File: config.mk
export PLATFORM = asap7
export DESIGN_NAME = grid_config_ctrl
export DESIGN_NICKNAME = d
export VERILOG_FILES = /design/src/rtl/grid_config_ctrl.sv
export SDC_FILE = /design/constraint.sdc
export NUM_CORES = 1
export LEC_CHECK = 0
export BUFFER_PORTS_ARGS = -buffer_cell BUFx2_ASAP7_75t_R
export CORE_UTILIZATION = 58
export CORNER = BC
export DETAILED_ROUTE_END_ITERATION = 8
export PLACE_DENSITY = 0.81
export SKIP_CTS_REPAIR_TIMING = 1
export SYNTH_ARGS = -nofsm -noshare
export SYNTH_HDL_FRONTEND = slang
export SYNTH_SLANG_ARGS = --single-unit
File: constraint.sdc
# times in ps, capacitances in fF
create_clock -name CLK -period 240 [get_ports CLK]
set_input_delay 24 -clock CLK [delete_from_list [all_inputs] [get_ports CLK]]
set_output_delay 24 -clock CLK [all_outputs]
set_load 1 [all_outputs]
File: src/rtl/grid_config_ctrl.sv
// grid_config_ctrl: background grid/tick renderer for the scope display.
// Holds the active grid/tick preset, collects user edits into a pending copy and
// commits them only at frame end so a frame is never drawn with mixed settings.
// Optional feature macro: AUTO_CYCLE_EN (automatic preset stepping every AUTO_FRAMES frames).
module grid_config_ctrl #(
  parameter int unsigned H_LAST    = 1687,
  parameter int unsigned V_LAST    = 1065,
  parameter int unsigned H_ACTIVE  = 1280,
  parameter int unsigned V_ACTIVE  = 1024,
  parameter int unsigned X_CENTRE  = 640,
  parameter int unsigned Y_CENTRE  = 512,
  parameter int unsigned TICK_HALF = 4
`ifdef AUTO_CYCLE_EN
  ,
  parameter int unsigned AUTO_FRAMES = 120
`endif
) (
  input  logic        CLK,
  input  logic        RESET_N,
  input  logic [11:0] VGA_HORZ_COORD,
  input  logic [11:0] VGA_VERT_COORD,
  input  logic        BTN_NEXT,
  input  logic        BTN_PREV,
  input  logic        BTN_TICKS,
  output logic [1:0]  PRESET,
  output logic        TICKS_ON,
  output logic        CFG_UPDATE,
  output logic [3:0]  VGA_Red_Grid,
  output logic [3:0]  VGA_Green_Grid,
  output logic [3:0]  VGA_Blue_Grid
);

  localparam int unsigned CW = 12;
  localparam logic [CW-1:0] C_H_LAST   = CW'(H_LAST);
  localparam logic [CW-1:0] C_V_LAST   = CW'(V_LAST);
  localparam logic [CW-1:0] C_H_ACTIVE = CW'(H_ACTIVE);
  localparam logic [CW-1:0] C_V_ACTIVE = CW'(V_ACTIVE);
  localparam logic [CW-1:0] C_H_EDGE   = CW'(H_ACTIVE - 1);
  localparam logic [CW-1:0] C_V_EDGE   = CW'(V_ACTIVE - 1);
  localparam logic [CW-1:0] C_X_LO     = CW'(X_CENTRE - TICK_HALF);
  localparam logic [CW-1:0] C_X_HI     = CW'(X_CENTRE + TICK_HALF);
  localparam logic [CW-1:0] C_Y_LO     = CW'(Y_CENTRE - TICK_HALF);
  localparam logic [CW-1:0] C_Y_HI     = CW'(Y_CENTRE + TICK_HALF);

  typedef enum logic [1:0] {
    S_IDLE    = 2'd0,
    S_PENDING = 2'd1,
    S_COMMIT  = 2'd2
  } state_t;

  state_t          r_state;
  logic [1:0]      r_preset;
  logic [1:0]      r_pend_preset;
  logic            r_ticks;
  logic            r_pend_ticks;
  logic            r_cfg_update;
  logic [CW-1:0]   r_cx;
  logic [CW-1:0]   r_cy;
  logic [CW-1:0]   r_tx;
  logic [CW-1:0]   r_ty;
  logic [3:0]      r_red;
  logic [3:0]      r_green;
  logic [3:0]      r_blue;

  logic [CW-1:0]   w_grid_x;
  logic [CW-1:0]   w_grid_y;
  logic [CW-1:0]   w_tick_x;
  logic [CW-1:0]   w_tick_y;
  logic [CW-1:0]   w_cx;
  logic [CW-1:0]   w_cy;
  logic [CW-1:0]   w_tx;
  logic [CW-1:0]   w_ty;
  logic [1:0]      w_pend_preset;
  logic            w_pend_ticks;
  logic            w_differs;
  logic            w_frame_end;
  logic            w_line_end;
  logic            w_visible;
  logic            w_grid_hit;
  logic            w_tick_hit;

  assign w_frame_end = (VGA_HORZ_COORD == C_H_LAST) && (VGA_VERT_COORD == C_V_LAST);
  assign w_line_end  = (VGA_HORZ_COORD == C_H_LAST);

`ifdef AUTO_CYCLE_EN
  localparam int unsigned FW = (AUTO_FRAMES > 1) ? $clog2(AUTO_FRAMES) : 1;
  logic [FW-1:0] r_frames;
  logic          w_btn_any;
  logic          w_auto_step;

  assign w_btn_any   = BTN_NEXT | BTN_PREV | BTN_TICKS;
  assign w_auto_step = w_frame_end && !w_btn_any && (r_frames >= FW'(AUTO_FRAMES - 1));

  // Frame-end counter; any button press restarts the auto-step interval
  always_ff @(posedge CLK or negedge RESET_N) begin
    if (!RESET_N) begin
      r_frames <= '0;
    end else if (w_btn_any || w_auto_step) begin
      r_frames <= '0;
    end else if (w_frame_end) begin
      r_frames <= r_frames + FW'(1);
    end
  end
`endif

  // Preset table lookup from the active preset
  always_comb begin
    w_grid_x = CW'(80);
    w_grid_y = CW'(64);
    w_tick_x = CW'(16);
    w_tick_y = CW'(8);
    case (r_preset)
      2'd1: begin w_grid_x = CW'(160); w_grid_y = CW'(128); w_tick_x = CW'(32); w_tick_y = CW'(16); end
      2'd2: begin w_grid_x = CW'(40);  w_grid_y = CW'(32);  w_tick_x = CW'(8);  w_tick_y = CW'(4);  end
      2'd3: begin w_grid_x = CW'(320); w_grid_y = CW'(256); w_tick_x = CW'(64); w_tick_y = CW'(32); end
      default: ;
    endcase
  end

  // Pending edits for this cycle; simultaneous NEXT and PREV cancel out
  always_comb begin
    w_pend_preset = r_pend_preset;
    w_pend_ticks  = r_pend_ticks ^ BTN_TICKS;
    if (BTN_NEXT && !BTN_PREV) begin
      w_pend_preset = r_pend_preset + 2'd1;
    end else if (BTN_PREV && !BTN_NEXT) begin
      w_pend_preset = r_pend_preset - 2'd1;
    end
`ifdef AUTO_CYCLE_EN
    else if (w_auto_step) begin
      w_pend_preset = r_preset + 2'd1;
    end
`endif
    w_differs = (w_pend_preset != r_preset) || (w_pend_ticks != r_ticks);
  end

  // Commit sequencer: pending settings become active only on the frame-end cycle
  always_ff @(posedge CLK or negedge RESET_N) begin
    if (!RESET_N) begin
      r_state       <= S_IDLE;
      r_preset      <= 2'd0;
      r_pend_preset <= 2'd0;
      r_ticks       <= 1'b1;
      r_pend_ticks  <= 1'b1;
      r_cfg_update  <= 1'b0;
    end else begin
      r_pend_preset <= w_pend_preset;
      r_pend_ticks  <= w_pend_ticks;
      r_cfg_update  <= 1'b0;
      case (r_state)
        S_IDLE, S_PENDING: begin
          if (!w_differs) begin
            r_state <= S_IDLE;
          end else if (w_frame_end) begin
            r_state      <= S_COMMIT;
            r_preset     <= w_pend_preset;
            r_ticks      <= w_pend_ticks;
            r_cfg_update <= 1'b1;
          end else begin
            r_state <= S_PENDING;
          end
        end
        S_COMMIT: r_state <= w_differs ? S_PENDING : S_IDLE;
        default:  r_state <= S_IDLE;
      endcase
    end
  end

  // Pitch counter values for the current pixel; >= keeps them bounded after any disturbance
  always_comb begin
    w_cx = '0;
    w_tx = '0;
    if (VGA_HORZ_COORD != '0) begin
      w_cx = (r_cx >= w_grid_x - CW'(1)) ? '0 : r_cx + CW'(1);
      w_tx = (r_tx >= w_tick_x - CW'(1)) ? '0 : r_tx + CW'(1);
    end
    w_cy = (VGA_VERT_COORD == '0) ? '0 : r_cy;
    w_ty = (VGA_VERT_COORD == '0) ? '0 : r_ty;
  end

  // Pitch counter state; row counters step on the last pixel of each line
  always_ff @(posedge CLK or negedge RESET_N) begin
    if (!RESET_N) begin
      r_cx <= '0;
      r_tx <= '0;
      r_cy <= '0;
      r_ty <= '0;
    end else begin
      r_cx <= w_cx;
      r_tx <= w_tx;
      if (w_line_end) begin
        r_cy <= (w_cy >= w_grid_y - CW'(1)) ? '0 : w_cy + CW'(1);
        r_ty <= (w_ty >= w_tick_y - CW'(1)) ? '0 : w_ty + CW'(1);
      end else begin
        r_cy <= w_cy;
        r_ty <= w_ty;
      end
    end
  end

  assign w_visible  = (VGA_HORZ_COORD < C_H_ACTIVE) && (VGA_VERT_COORD < C_V_ACTIVE);
  assign w_grid_hit = w_visible && ((w_cx == '0) || (w_cy == '0) ||
                      (VGA_HORZ_COORD == C_H_EDGE) || (VGA_VERT_COORD == C_V_EDGE));
  assign w_tick_hit = r_ticks && w_visible &&
                      (((VGA_VERT_COORD >= C_Y_LO) && (VGA_VERT_COORD <= C_Y_HI) && (w_tx == '0)) ||
                       ((VGA_HORZ_COORD >= C_X_LO) && (VGA_HORZ_COORD <= C_X_HI) && (w_ty == '0)));

  // Registered pixel colour: grid green has priority over tick white
  always_ff @(posedge CLK or negedge RESET_N) begin
    if (!RESET_N) begin
      r_red   <= 4'h0;
      r_green <= 4'h0;
      r_blue  <= 4'h0;
    end else if (w_grid_hit) begin
      r_red   <= 4'h0;
      r_green <= 4'hD;
      r_blue  <= 4'h0;
    end else if (w_tick_hit) begin
      r_red   <= 4'hF;
      r_green <= 4'hF;
      r_blue  <= 4'hF;
    end else begin
      r_red   <= 4'h0;
      r_green <= 4'h0;
      r_blue  <= 4'h0;
    end
  end

  assign PRESET         = r_preset;
  assign TICKS_ON       = r_ticks;
  assign CFG_UPDATE     = r_cfg_update;
  assign VGA_Red_Grid   = r_red;
  assign VGA_Green_Grid = r_green;
  assign VGA_Blue_Grid  = r_blue;

endmodule
After elaboration in Yosys (flattened, before gate mapping)

Cells that the tools add are included.

Bits in registers: 65
Latch bits: 0
Memory bits (writable): 0
ROM bits: 0
Input port bits: 29
Word-level logic and storage cells: 97
Memories kept: 0

$add $sub $neg: 10
Multipliers: 0
Div/mod/pow operators: 0
Order comparisons: 10
Eq/ne operators: 11
Shift-type cells: 0
Muxes and demuxes: 26
Bitwise gates (word level): 1
Reductions and logical operators: 27

Operators by type and width:

| cell                  | count |
|---|---|
| $mux 12               | 10 |
| $logic_not 12->1      | 5 |
| $pmux 9 s3            | 2 |
| $add 12x1->12 const B | 4 |
| $ge 12x12->1          | 4 |
| $sub 12x1->12 const B | 4 |
| $eq 12x11->1 const B  | 3 |
| $le 12x10->1 const B  | 2 |
| $lt 12x11->1 const B  | 2 |
| $pmux 7 s3            | 1 |
| $pmux 6 s3            | 1 |
| $eq 12x10->1 const B  | 1 |
| $ge 12x10->1 const B  | 1 |
| $ge 12x9->1 const B   | 1 |
| $mux 4                | 3 |
| $reduce_bool 12->1    | 1 |
| $logic_and 1x1->1     | 11 |
| $mux 2                | 4 |
| $eq 2x2->1 const B    | 3 |
| $logic_or 1x1->1      | 5 |
| $eq 2x1->1 const B    | 2 |
| $mux 1                | 4 |
| $pmux 2 s2            | 1 |
| $reduce_and 3->1      | 1 |
| 8 further kinds       | 9 |

Logic depth before layout (Yosys ltp)

Gate-level depths: netlist (run 1).

Depth in word-level cells: 12
Mapped depth: 8
Gate-level depth less buffers: 6

Least setup slack after synthesis (run 1)

No wires, ideal clock.

Kind: reg-to-reg
From: reg r_preset[0] (netlist: PRESET[0])
To: reg r_blue[2] (netlist: VGA_Blue_Grid[2])
Library setup time: 14.9 ps
Arrival: 196.5 ps
Required time: 225.1 ps
Path slack: 28.6 ps
Cell stages (with the launch flop): 9
Period minus slack after synthesis: 211.4 ps
Cell sequence: DFFASRHQNx1 -> BUFx4f -> INVx1 -> BUFx4f -> AOI211x1 -> OA222x2 -> AO31x2 -> NOR3x1 -> AND4x2

Longest elaborated chain between the ends: 12

RTL lines:

| element                                                      | RTL line | RTL |
|---|---|---|
| start: declaration                                           | 52       | `logic [1:0] r_preset;` |
| start signal: assignment                                     | 156      | `r_preset <= w_pend_preset;` |
| $eq 2x2->1 / $eq 2x1->1 (equally long branches)              | 112      | `case (r_preset)` |
| $pmux 7 s3 / $pmux 9 s3 (equally long branches)              | 112      |  |
| $sub 12x1->12 (on tied branches)                             | 175, 174 |  |
| $ge 12x12->1 (on tied branches)                              | 175, 174 |  |
| $mux 12 (on tied branches)                                   | 175, 174 |  |
| $mux 12                                                      | 173      | `if (VGA_HORZ_COORD != '0) begin` |
| $logic_not 12->1 (on tied branches)                          | 205, 202 |  |
| $logic_and 1x1->1 / $logic_or 1x1->1 (equally long branches) | 205, 202 |  |
| $logic_or 1x1->1 (on tied branches)                          | 205, 202 |  |
| $logic_and 1x1->1 / $logic_or 1x1->1 (equally long branches) | 204, 203 |  |
| $mux 4 / $logic_and 1x1->1 (equally long branches)           | 218, 202 |  |
| $mux 4 *                                                     | 214      | `end else if (w_grid_hit) begin` |
| end signal: assignment                                       | 213      | `r_blue <= 4'h0;` |
| end signal: assignment                                       | 217      | `r_blue <= 4'h0;` |
| end signal: assignment                                       | 221      | `r_blue <= 4'hF;` |
| end: declaration                                             | 63       | `logic [3:0] r_blue;` |

Every way passes the cells marked *; elsewhere a longest branch is shown, timed or not.
A chain may end at the register's enable or synchronous reset.

Worst setup path in the final report (run 1)

From: reg r_tx[0]
To: reg r_blue[2] (netlist: VGA_Blue_Grid[2])

Longest elaborated chain between the ends: 9

RTL lines:

| element                                              | RTL line | RTL |
|---|---|---|
| start: declaration                                   | 59       | `logic [CW-1:0] r_tx;` |
| start signal: assignment                             | 190      | `r_tx <= w_tx;` |
| $add 12x1->12 / $ge 12x12->1 (equally long branches) | 175      | `w_tx = (r_tx >= w_tick_x - CW'(1)) ? '0 : r_tx + CW'(1);` |
| $mux 12 *                                            | 175      |  |
| $mux 12 *                                            | 173      |  |
| $logic_not 12->1 *                                   | 205      | `(((VGA_VERT_COORD >= C_Y_LO) && (VGA_VERT_COORD <= C_Y_HI) && (w_tx == '0)) \|\|` |
| $logic_and 1x1->1 *                                  | 205      |  |
| $logic_or 1x1->1 *                                   | 205      |  |
| $logic_and 1x1->1 *                                  | 204      | `assign w_tick_hit = r_ticks && w_visible &&` |
| $mux 4 *                                             | 218      | `end else if (w_tick_hit) begin` |
| $mux 4 *                                             | 214      |  |

Marked as above.

==> metrics.md, run 1 <==
| Metric | Value |
|---|---|
| Outcome | finished, final reports clean |
| CP Buf/Inv Count | 0 |
| Core box area | 72.32 µm² |
| Avg Vias per Cell | 6.896 |
| CP Max Fanout | 5 |
| Clock latency on the worst-skew pair | 42 ps |
| Power per cell area | 15,720 mW/mm² |
| Final WL | 815 µm |
| Worst EP required | 271 ps |
| Final-report hold violation count | 0 |
| Hold Crit Class | input port to register |
| Commonest non-fill, non-tap cell in the layout | BUFx2 |
| FF-to-FF End | VGA_Blue_Grid[2]$_DFF_PN0_ |
| Final setup fails | 0 |
| Lkg Pwr | 28.69 nW |
| Register area share after synthesis | 41.70% |
| Slew @ Worst Pin | 112.9 ps |
| Worst Path Arrival | 254 ps |
| Final core area utilization | 70.00% |
| Drt initial violations | 71 |
| Filler cells | 421 |
| Rows | 31 |
| Wire length of the first global-routing pass | 1339 µm |
| CTS clock-pin slew for the worst setup and hold paths | 32 ps |
| Post-synth top flop | DFFASRHQNx1 |
| Die height | 10.67 µm |
| Port bufs | 44 |
| Clk buf depth | 2 |
| Root buf cell | BUFx2 |
| Mapped Cells | 301 |
| Post-Syn Area | 43.64 µm² |
| TritonRoute pass-1 iters | 3 |
| N_diodes | 0 |
| Worst r2r src | r_tx[0]$_DFF_PN0_ |
| Delay-heaviest family, CP | compound AO/OA/AOI/OAI gates |
| Commonest non-fill, non-tap cells in the layout | BUFx2, DFFASRHQNx1, TIEHIx1 |
| Total Nets Final | 419 |
| Max-slew headroom | 64.72% |
| Min-Delay Startpoint | VGA_HORZ_COORD[10] |
| Post-route cell area | 50.62 µm² |
| Syn Area/Cell | 0.1450 µm² |
| HPWL reported at the end of detailed placement | 630.7 µm |
| GP Congestion | 0.5725 |
| Cts bufs inserted | 5 |
| CP peak stage delay | 59 ps |
| #FFs+latches synth | 48 |
| Total GRT Usage | 9.038% |
| H-tree levels | 2 |
| Worst Hold Depth | 3 |
| F_max | 4.480 GHz |
| Start point of the critical path | r_tx[0]$_DFF_PN0_ |
| Setup TNS | 0 ps |
| Fin. max-slew vios | 0 |
| Die area | 113.9 µm² |
| Vias in the first global route | 2,923 |
| CTS sink count | 48 |
| Number of remaining DRC errors | 0 |
| Max IR drop VDD | 0.003801 V |
| CTS tree | done |
| Synth cell types | 40 |
| Total grt overflow | 0 |
| Layout cell share with drive strength beyond 1 | 33.76% |
| Final Hold Slack | 3.990 ps |
| Critical path startpoint category | register |
| Critical setup path kind | register to register |
| Yosys warns | 1 |
| DR vias | 3,124 |
| Hold Path Sink | VGA_Blue_Grid[2]$_DFF_PN0_ |
| Routed Antenna Nets | 0 |
| Post-DP Area | 49.76 µm² |
| Starting Density | 60.34% |
| Wirelength per Cell | 1.799 µm |
| Layout area overhead | 16.00% |
| Crit-path cells | OR5x1, AO21x1, OA211x2, AOI221x1, OA21x2, AND4x2 |
| Asr flop ratio synth | 100.0% |
| Largest net degree at the start of global routing | 33 |
| Die X | 10.67 µm |
| Max stage delay cell, worst path | DFFASRHQNx1 |
| CP endpoint kind | register |
| Top-Level Pins | 45 |
| Skew final | 4.813 ps |
| Max-cap violations | 0 |
| R2R Setup Slk | 17 ps |
| Fin crit share | 93.01% |
| R2R depth | 6 |
| Unrepaired setup endpoints after global routing | no |
| Min Clock Period, post-route | 223.2 ps |
cell usage after synthesis (4+ instances only):
cell type	count	area (µm²)
AND5x1	5	0.5832
OR4x1	7	0.7144
OA31x2	4	0.8748
OR2x2	8	0.6998
NOR2x1	17	1.487
DFFASRHQNx1	48	18.20
OA211x2	7	0.8165
XOR2x2	8	1.283
AND3x1	17	1.487
OR5x1	6	0.6998
NOR3x1	5	0.8019
BUFx2	13	0.9477
AND4x1	11	1.123
AO21x1	15	1.312
OA21x2	12	1.225
OR3x1	17	1.487
AND2x2	11	0.9623
INVx1	26	1.137
OAI21x1	5	0.5832
NAND2x1	17	1.487
XNOR2x2	7	1.123
AOI21x1	4	0.4666
worst register-to-register path: cells and delay by family (launching register included):
family,cells,stage delay [ps]
AO/OA/AOI/OAI,4,83
AND/OR/NAND/NOR,2,71
flip-flops,1,59
final cells by class:
| type | instances | area, µm² | share of cell area, % |
|---|---|---|---|
| clock buffers | 6 | 0.5395 | 1.066 |
| well taps | 62 | 1.808 | 3.571 |
| inverters | 28 | 1.254 | 2.477 |
| repair buffers | 56 | 4.287 | 8.468 |
| multi-input cells | 203 | 22.26 | 43.98 |
| clock inverters | 2 | 0.1750 | 0.3456 |
| tie cells | 48 | 2.100 | 4.147 |
| flip-flops and latches | 48 | 18.20 | 35.94 |
worst max path at each step:
stage          slack, ps  cells past startpoint                          to
6_report              17                      6  VGA_Blue_Grid[2]$_DFF_PN0_
5_1_grt               13                      6  VGA_Blue_Grid[2]$_DFF_PN0_
4_1_cts               18                      6  VGA_Blue_Grid[2]$_DFF_PN0_
3_5_place_dp          13                      8           r_cy[5]$_DFF_PN0_
3_3_place_gp          15                      8           r_cy[5]$_DFF_PN0_
2_1_floorplan         29                      8  VGA_Blue_Grid[2]$_DFF_PN0_
sequential cells by signal, indices dropped and copies added (netlist names):
signal / count
r_ty: 12
r_pend_preset: 2
CFG_UPDATE: 1
TICKS_ON: 1
VGA_Blue_Grid: 1
PRESET: 2
r_cx: 9
r_pend_ticks: 1
r_cy: 12
r_tx: 6
VGA_Green_Grid: 1
metal layers:
layer	global-route usage, %	wire, µm
M2	21.54	318
M3	18.22	391
M4	2.524	91
M5	1.913	13
M6	0	0
M7	0	0
where the power goes:
group	internal (mW)	switching, mW	leakage, nW
logic	0.146	0.102	22.4
registers	0.328	0.0647	5.78
clock network	0.0538	0.102	0.500
stage by stage:
step	setup slack [ps]	cells	power, mW
finish	16.79	453	0.7959
global route	12.62	453	0.8184
CTS	18.15	451	0.7950
detailed placement	13.11	443	0.6462
global placement	15.44	443	0.6412
floorplan	28.56	348	0.6109
kinds of logic (layout without fill, tap and decap cells):
group / after synthesis / in the layout / share of synthesized area, %
AND/OR/NAND/NOR: 130 / 130 / 29.07
AO/OA/AOI/OAI: 58 / 58 / 16.44
other: 1 / 48 / 0.1002
buffers and inverters: 49 / 92 / 7.183
flip-flops: 48 / 48 / 41.70
XOR/XNOR: 15 / 15 / 5.513
No activity file was read; power rests on OpenSTA's default activity.
==> inputs of run 2 (changes only) <==
CELL_PAD_IN_SITES_DETAIL_PLACEMENT = 1   (was unset)
CELL_PAD_IN_SITES_GLOBAL_PLACEMENT = 1   (was unset)
CORE_UTILIZATION = 47   (was 58)
PLACE_DENSITY = unset   (was 0.81)
PLACE_DENSITY_LB_ADDON = 0.1   (was unset)
==> run 2 against run 1 <==
Register-to-register slack got worse by 3 ps. Global-route usage fell by 0.84 points. Via count fell by 0.29%. Critical path type unchanged. Largest cell class unchanged.
==> metrics.md, run 2 (synthesized netlist as in run 1, its figures left out) <==
| Metric | Value |
|---|---|
| Outcome | finished, final reports clean |
| Max-slew headroom | 47.29% (-17 points) |
| Fin. max-slew vios | 0 (unchanged) |
| Total Nets Final | 423 (+0.95%) |
| Final setup fails | 0 (unchanged) |
| R2R depth | 6 (unchanged) |
| Cts bufs inserted | 5 (unchanged) |
| Hold Crit Class | input port to register |
| FF-to-FF End | VGA_Blue_Grid[2]$_DFF_PN0_ |
| Layout area overhead | 17.77% |
| TritonRoute pass-1 iters | 4 (+1) |
| Root buf cell | BUFx2 |
| Lkg Pwr | 29.40 nW (+2.5%) |
| Worst r2r src | PRESET[1]$_DFFE_PN0P_ |
| Clock latency on the worst-skew pair | 44 ps (+2 ps) |
| Top-Level Pins | 45 (unchanged) |
| Setup TNS | 0 ps (unchanged) |
| Critical path startpoint category | register |
| Layout cell share with drive strength beyond 1 | 34.43% (+0.67 points) |
| Final Hold Slack | 2.157 ps (-1.833 ps) |
| Min-Delay Startpoint | VGA_HORZ_COORD[10] |
| GP Congestion | 0.5546 (-3.1%) |
| Wire length of the first global-routing pass | 1457 µm (+8.8%) |
| Starting Density | 48.31% (-12 points) |
| Routed Antenna Nets | 0 (unchanged) |
| HPWL reported at the end of detailed placement | 689.9 µm (+9.4%) |
| F_max | 4.423 GHz (-1.3%) |
| Commonest non-fill, non-tap cell in the layout | BUFx2 |
| Power per cell area | 15,310 mW/mm² (-2.6%) |
| Worst EP required | 270 ps (about the same) |
| DR vias | 3,115 (-0.29%) |
| Min Clock Period, post-route | 226.1 ps (+2.884 ps) |
| Clk buf depth | 2 (unchanged) |
| Commonest non-fill, non-tap cells in the layout | BUFx2, DFFASRHQNx1, TIEHIx1 |
| Total grt overflow | 0 (unchanged) |
| Footprint of the multi-input gates | 22.26 µm² (unchanged) |
| Critical setup path kind | register to register |
| H-tree levels | 2 (unchanged) |
| Max-cap violations | 0 (unchanged) |
| CP Max Fanout | 10 (+5) |
| Die area | 135.4 µm² (+19%) |
| Number of remaining DRC errors | 0 (unchanged) |
| N_diodes | 0 (unchanged) |
| Final WL | 892 µm (+9.4%) |
| Filler cells | 650 (+54%) |
| CTS sink count | 48 (unchanged) |
| CP endpoint kind | register |
| Die X | 11.64 µm (+9.0%) |
| CTS tree | done |
| Worst Path Arrival | 256 ps (+2 ps) |
| Vias in the first global route | 3,030 (+3.7%) |
| Reg area | 18.20 µm² (unchanged) |
| Final-report hold violation count | 0 (unchanged) |
| Crit path capture | VGA_Blue_Grid[2]$_DFF_PN0_ |
| Largest net degree at the start of global routing | 49 (+48%) |
| Rows | 35 (+13%) |
| R2R Setup Slk | 14 ps (-3 ps) |
| Wirelength per Cell | 1.918 µm (+6.6%) |
| Fin crit share | 94.21% (+1.2 points) |
| Start point of the critical path | PRESET[1]$_DFFE_PN0P_ |
| Avg Vias per Cell | 6.699 (-2.9%) |
| Die height | 11.64 µm (+9.0%) |
| Drt initial violations | 81 (+14%) |
| Port bufs | 44 (unchanged) |
| Total GRT Usage | 8.197% (-0.84 points) |
| Core box area | 90.32 µm² (+25%) |
| Unrepaired setup endpoints after global routing | no |
| Max IR drop VDD | 0.004635 V (+22%) |
| Top flop regs | r_cy: 12 flops, r_ty: 12 flops, r_cx: 9 flops |
| CTS clock-pin slew for the worst setup and hold paths | 36 ps (+3 ps) |
| Skew final | 5.927 ps (+1.113 ps) |
| Worst Hold Depth | 3 (unchanged) |
| Slew @ Worst Pin | 168.7 ps (+55.79 ps) |
run 2: layer usage:
layer  wire length [µm]  vias to the layer above  track usage [%]  share of wire (%)
M1                    -                     1196                -                  -
M2                  375                     1742            19.73                 42
M3                  435                      155            16.70                 49
M4                   61                       22            1.833                6.8
M5                   20                        0            1.684                2.2
M6                    0                        0                0                  0
M7                    0                        -                0                  0
run 2: how the worst min path moves through the flow:
stage / endpoint
detailed placement: r_cy[10]$_DFF_PN0_
CTS: r_pend_ticks$_DFF_PN1_
global route: VGA_Blue_Grid[2]$_DFF_PN0_
floorplan: TICKS_ON$_DFFE_PN1P_
finish: VGA_Blue_Grid[2]$_DFF_PN0_
global placement: r_cy[10]$_DFF_PN0_
run 2: cell type report:
class | instances | share of cell area (%)
clock buffers | 5 | 0.7092
clock inverters | 3 | 0.9078
inverters | 28 | 2.440
multi-input cells | 203 | 43.32
flip-flops and latches | 48 | 35.40
well taps | 70 | 3.972
tie cells | 48 | 4.085
repair buffers | 60 | 9.163
run 2: metrics by stage:
stage | cell area (µm²) | utilization, % | instances | worst slack (ps) | total power, mW
after floorplan | 45.69 | - | 348 | 28.56 | 0.6109
after global placement | 50.49 | 55.90 | 456 | 13.39 | 0.6433
after detailed placement | 50.49 | 55.90 | 456 | 11.93 | 0.6483
after CTS | 51.32 | 56.82 | 464 | 12.12 | 0.7901
after global routing | 51.39 | 56.90 | 465 | 4.957 | 0.8141
final | 51.39 | 56.90 | 465 | 13.90 | 0.7870
run 2: critical path, stage by stage (launching register included):
cell	delay (ps)
DFFASRHQNx1	63
BUFx6f	23
OR2x2	21
OA222x2	22
AO31x2	17
NOR3x1	31
AND4x2	35
run 2: power breakdown:
group          internal [mW]  leakage (nW)  switching [mW]  total, mW
Clock                 0.0383         0.409           0.107      0.145
Combinational          0.146          23.2           0.103      0.249
Sequential             0.328          5.78          0.0644      0.393
Total                  0.513          29.4           0.274      0.787
==> inputs of run 3 (changes only) <==
CORE_ASPECT_RATIO = 1.5   (was unset)
REMOVE_ABC_BUFFERS = 1   (was unset)
==> run 3 against run 2 <==
The flow now finishes with violations (negative hold slack). Worst hold slack got worse by 2.9 ps. Final cell count increased by 1.7%. Cell area is 0.68% lower. Clock skew down 2.0 ps. Non-clock buffer count shrank 8. Sequential cell count unchanged. Worst setup slack better by 0.82 ps. Global-route usage hardly changed. Sequential share of layout area increased by 0.24 points. First-iteration DRC count down 9.9%. Largest power group unchanged.
==> metrics.md, run 3 (synthesized netlist as in run 1, its figures left out) <==
| Metric | Value |
|---|---|
| Internal | 0.5323 mW (+3.9%) |
| Setup TNS | 0 ps (unchanged) |
| Failing checks | negative hold slack |
| Flop pwr share | 48.6% (-1.3 points) |
| CTS clock-pin slew for the worst setup and hold paths | 21 ps (-15 ps) |
| Clk pwr share | 20.6% (+2.2 points) |
| Final-report hold violation count | 2 (+2) |
| Power per cell area | 15,850 mW/mm² (+3.5%) |
| TritonRoute pass-1 iters | 3 (-1) |
| CP Max Fanout | 10 (unchanged) |
| Core box area | 90.91 µm² (+0.65%) |
| Avg Vias per Cell | 6.560 (-2.1%) |
| Worst Path Arrival | 257 ps (+2 ps) |
| Top-Level Pins | 45 (unchanged) |
| Layout area overhead | 16.97% |
| Largest net degree at the start of global routing | 37 (-24%) |
| Min Clock Period, post-route | 225.3 ps (-0.8222 ps) |
| Die X | 9.867 µm (-15%) |
| Worst r2r src | r_cx[0]$_DFF_PN0_ |
| Top layer in use | M5 |
| Critical setup path kind | register to register |
| H-tree levels | 2 (unchanged) |
| DR vias | 3,103 (-0.39%) |
| Most used cell, CP | NOR3x1 |
| F_max | 4.439 GHz (+0.36%) |
| Vias in the first global route | 2,975 (-1.8%) |
| Final core area utilization | 56.15% (-0.75 points) |
| Cell count after placement | 464 (+1.8%) |
| Max stage delay cell, worst path | DFFASRHQNx1 |
| Routed Antenna Nets | 0 (unchanged) |
| FF-to-FF End | VGA_Blue_Grid[2]$_DFF_PN0_ |
| Number of remaining DRC errors | 0 (unchanged) |
| Max-slew headroom | 61.03% (+14 points) |
| Final WL | 896 µm (+0.45%) |
| CP endpoint kind | register |
| Non-filler cells, final | 473 (+1.7%) |
| Wirelength per Cell | 1.894 µm (-1.3%) |
| Top flop regs | r_cy: 12 flops, r_ty: 12 flops, r_cx: 9 flops |
| M3 routed WL | 474 µm (+9.0%) |
| Fin crit share | 93.86% (-0.34 points) |
| Hold Crit Class | input port to async pin |
| Critical path startpoint category | register |
| Slew @ Worst Pin | 124.7 ps (-43.99 ps) |
| Switching Share | 34.21% (-0.65 points) |
| Unrepaired setup endpoints after global routing | no |
| Root buf cell | BUFx4 |
| Switching Power | 0.2769 mW (+0.91%) |
| Start point of the critical path | r_cx[0]$_DFF_PN0_ |
| Rows | 43 (+23%) |
| Combinational power share | 30.9% (-0.8 points) |
| N_diodes | 0 (unchanged) |
| Reg area | 18.20 µm² (unchanged) |
| Drt initial violations | 73 (-9.9%) |
| Outcome | finished with violations |
| Die area | 136.2 µm² (+0.59%) |
| Die height | 13.80 µm (+19%) |
| Clock latency on the worst-skew pair | 46 ps (+2 ps) |
| M4 routed WL | 62 µm (+1.6%) |
| Fin. max-slew vios | 0 (unchanged) |
| Layout cell share with drive strength beyond 1 | 33.07% (-1.4 points) |
| Lkg Pwr | 28.31 nW (-3.7%) |
| Worst EP required | 272 ps (+2 ps) |
| Clk buf depth | 2 (unchanged) |
| CTS sink count | 48 (unchanged) |
| Final setup fails | 0 (unchanged) |
| HPWL reported at the end of detailed placement | 689.1 µm (-0.12%) |
| Total GRT Usage | 8.176% (-0.021 points) |
| Skew final | 3.936 ps (-1.991 ps) |
| Total Nets Final | 415 (-1.9%) |
| GP Congestion | 0.5916 (+6.7%) |
| Commonest non-fill, non-tap cells in the layout | DFFASRHQNx1, TIEHIx1, BUFx2 |
| R2R Setup Slk | 15 ps (about the same) |
| Max IR drop VDD | 0.004391 V (-5.3%) |
| CP peak stage delay | 58 ps (-6 ps) |
| CTS tree | done |
| Filler cells | 646 (-0.62%) |
| Crit path capture | VGA_Blue_Grid[2]$_DFF_PN0_ |
| Final Hold Slack | -0.7715 ps (-2.928 ps) |
| R2R depth | 6 (unchanged) |
| Port bufs | 44 (unchanged) |
| Cts bufs inserted | 5 (unchanged) |
| Max-cap violations | 0 (unchanged) |
| DRT M2 WL | 346 µm (-7.7%) |
| Total grt overflow | 0 (unchanged) |
| Footprint of the multi-input gates | 22.26 µm² (unchanged) |
| Crit-path cells | NOR3x1, OA211x2, OA222x2, AO31x2, NOR3x1, AND4x2 |
| Wire length of the first global-routing pass | 1463 µm (+0.41%) |
| Starting Density | 48.00% (-0.31 points) |
## run 3: area by class of cell
cell class	count	area share [%]
clock buffers	5	0.9997
clock inverters	3	0.5141
inverters	28	2.456
multi-input cells	203	43.62
flip-flops and latches	48	35.65
well taps	86	4.913
tie cells	48	4.113
repair buffers	52	7.741
## run 3: worst min path at each step
stage | slack, ps | cells after the start | startpoint | endpoint
5_1_grt | 0.4 | 1 | RESET_N | r_cx[0]$_DFF_PN0_
3_3_place_gp | 40 | 1 | r_cy[10]$_DFF_PN0_ | r_cy[10]$_DFF_PN0_
4_1_cts | -3 | 2 | BTN_TICKS | r_pend_ticks$_DFF_PN1_
6_report | -0.8 | 1 | RESET_N | r_cx[0]$_DFF_PN0_
2_1_floorplan | -2 | 0 | RESET_N | TICKS_ON$_DFFE_PN1P_
3_5_place_dp | 40 | 1 | r_ty[11]$_DFF_PN0_ | r_ty[11]$_DFF_PN0_
## run 3: worst max-delay path: cells and delay by family (launching register included)
kind	cells	cell delay, ps
AO/OA/AOI/OAI	3	66
AND/OR/NAND/NOR	3	88
flip-flops	1	58
## run 3: routing by layer
layer,GRT usage (%),vias up
M1,-,1180
M2,18.28,1771
M3,17.83,139
M4,1.690,13
M5,1.772,0
M6,0,0
M7,0,-
## run 3: power by group through the flow
| stage | Clock [mW] | Sequential (mW) | Combinational (mW) |
|---|---|---|---|
| final | 0.166 | 0.393 | 0.250 |
| after global routing | 0.176 | 0.398 | 0.261 |
| after CTS | 0.168 | 0.393 | 0.250 |
| after detailed placement | 0 | 0.401 | 0.248 |
| after global placement | 0 | 0.399 | 0.244 |
| after floorplan | 0 | 0.392 | 0.212 |
## run 3: stage by stage
step                setup WS (ps)  cell area [µm²]  power [mW]
CTS                         14.10            50.97      0.8109
global route                10.59            51.04      0.8354
finish                      14.73            51.04      0.8092
floorplan                  -2.577            43.81      0.6043
global placement            14.81            50.20      0.6428
detailed placement          9.724            50.20      0.6493
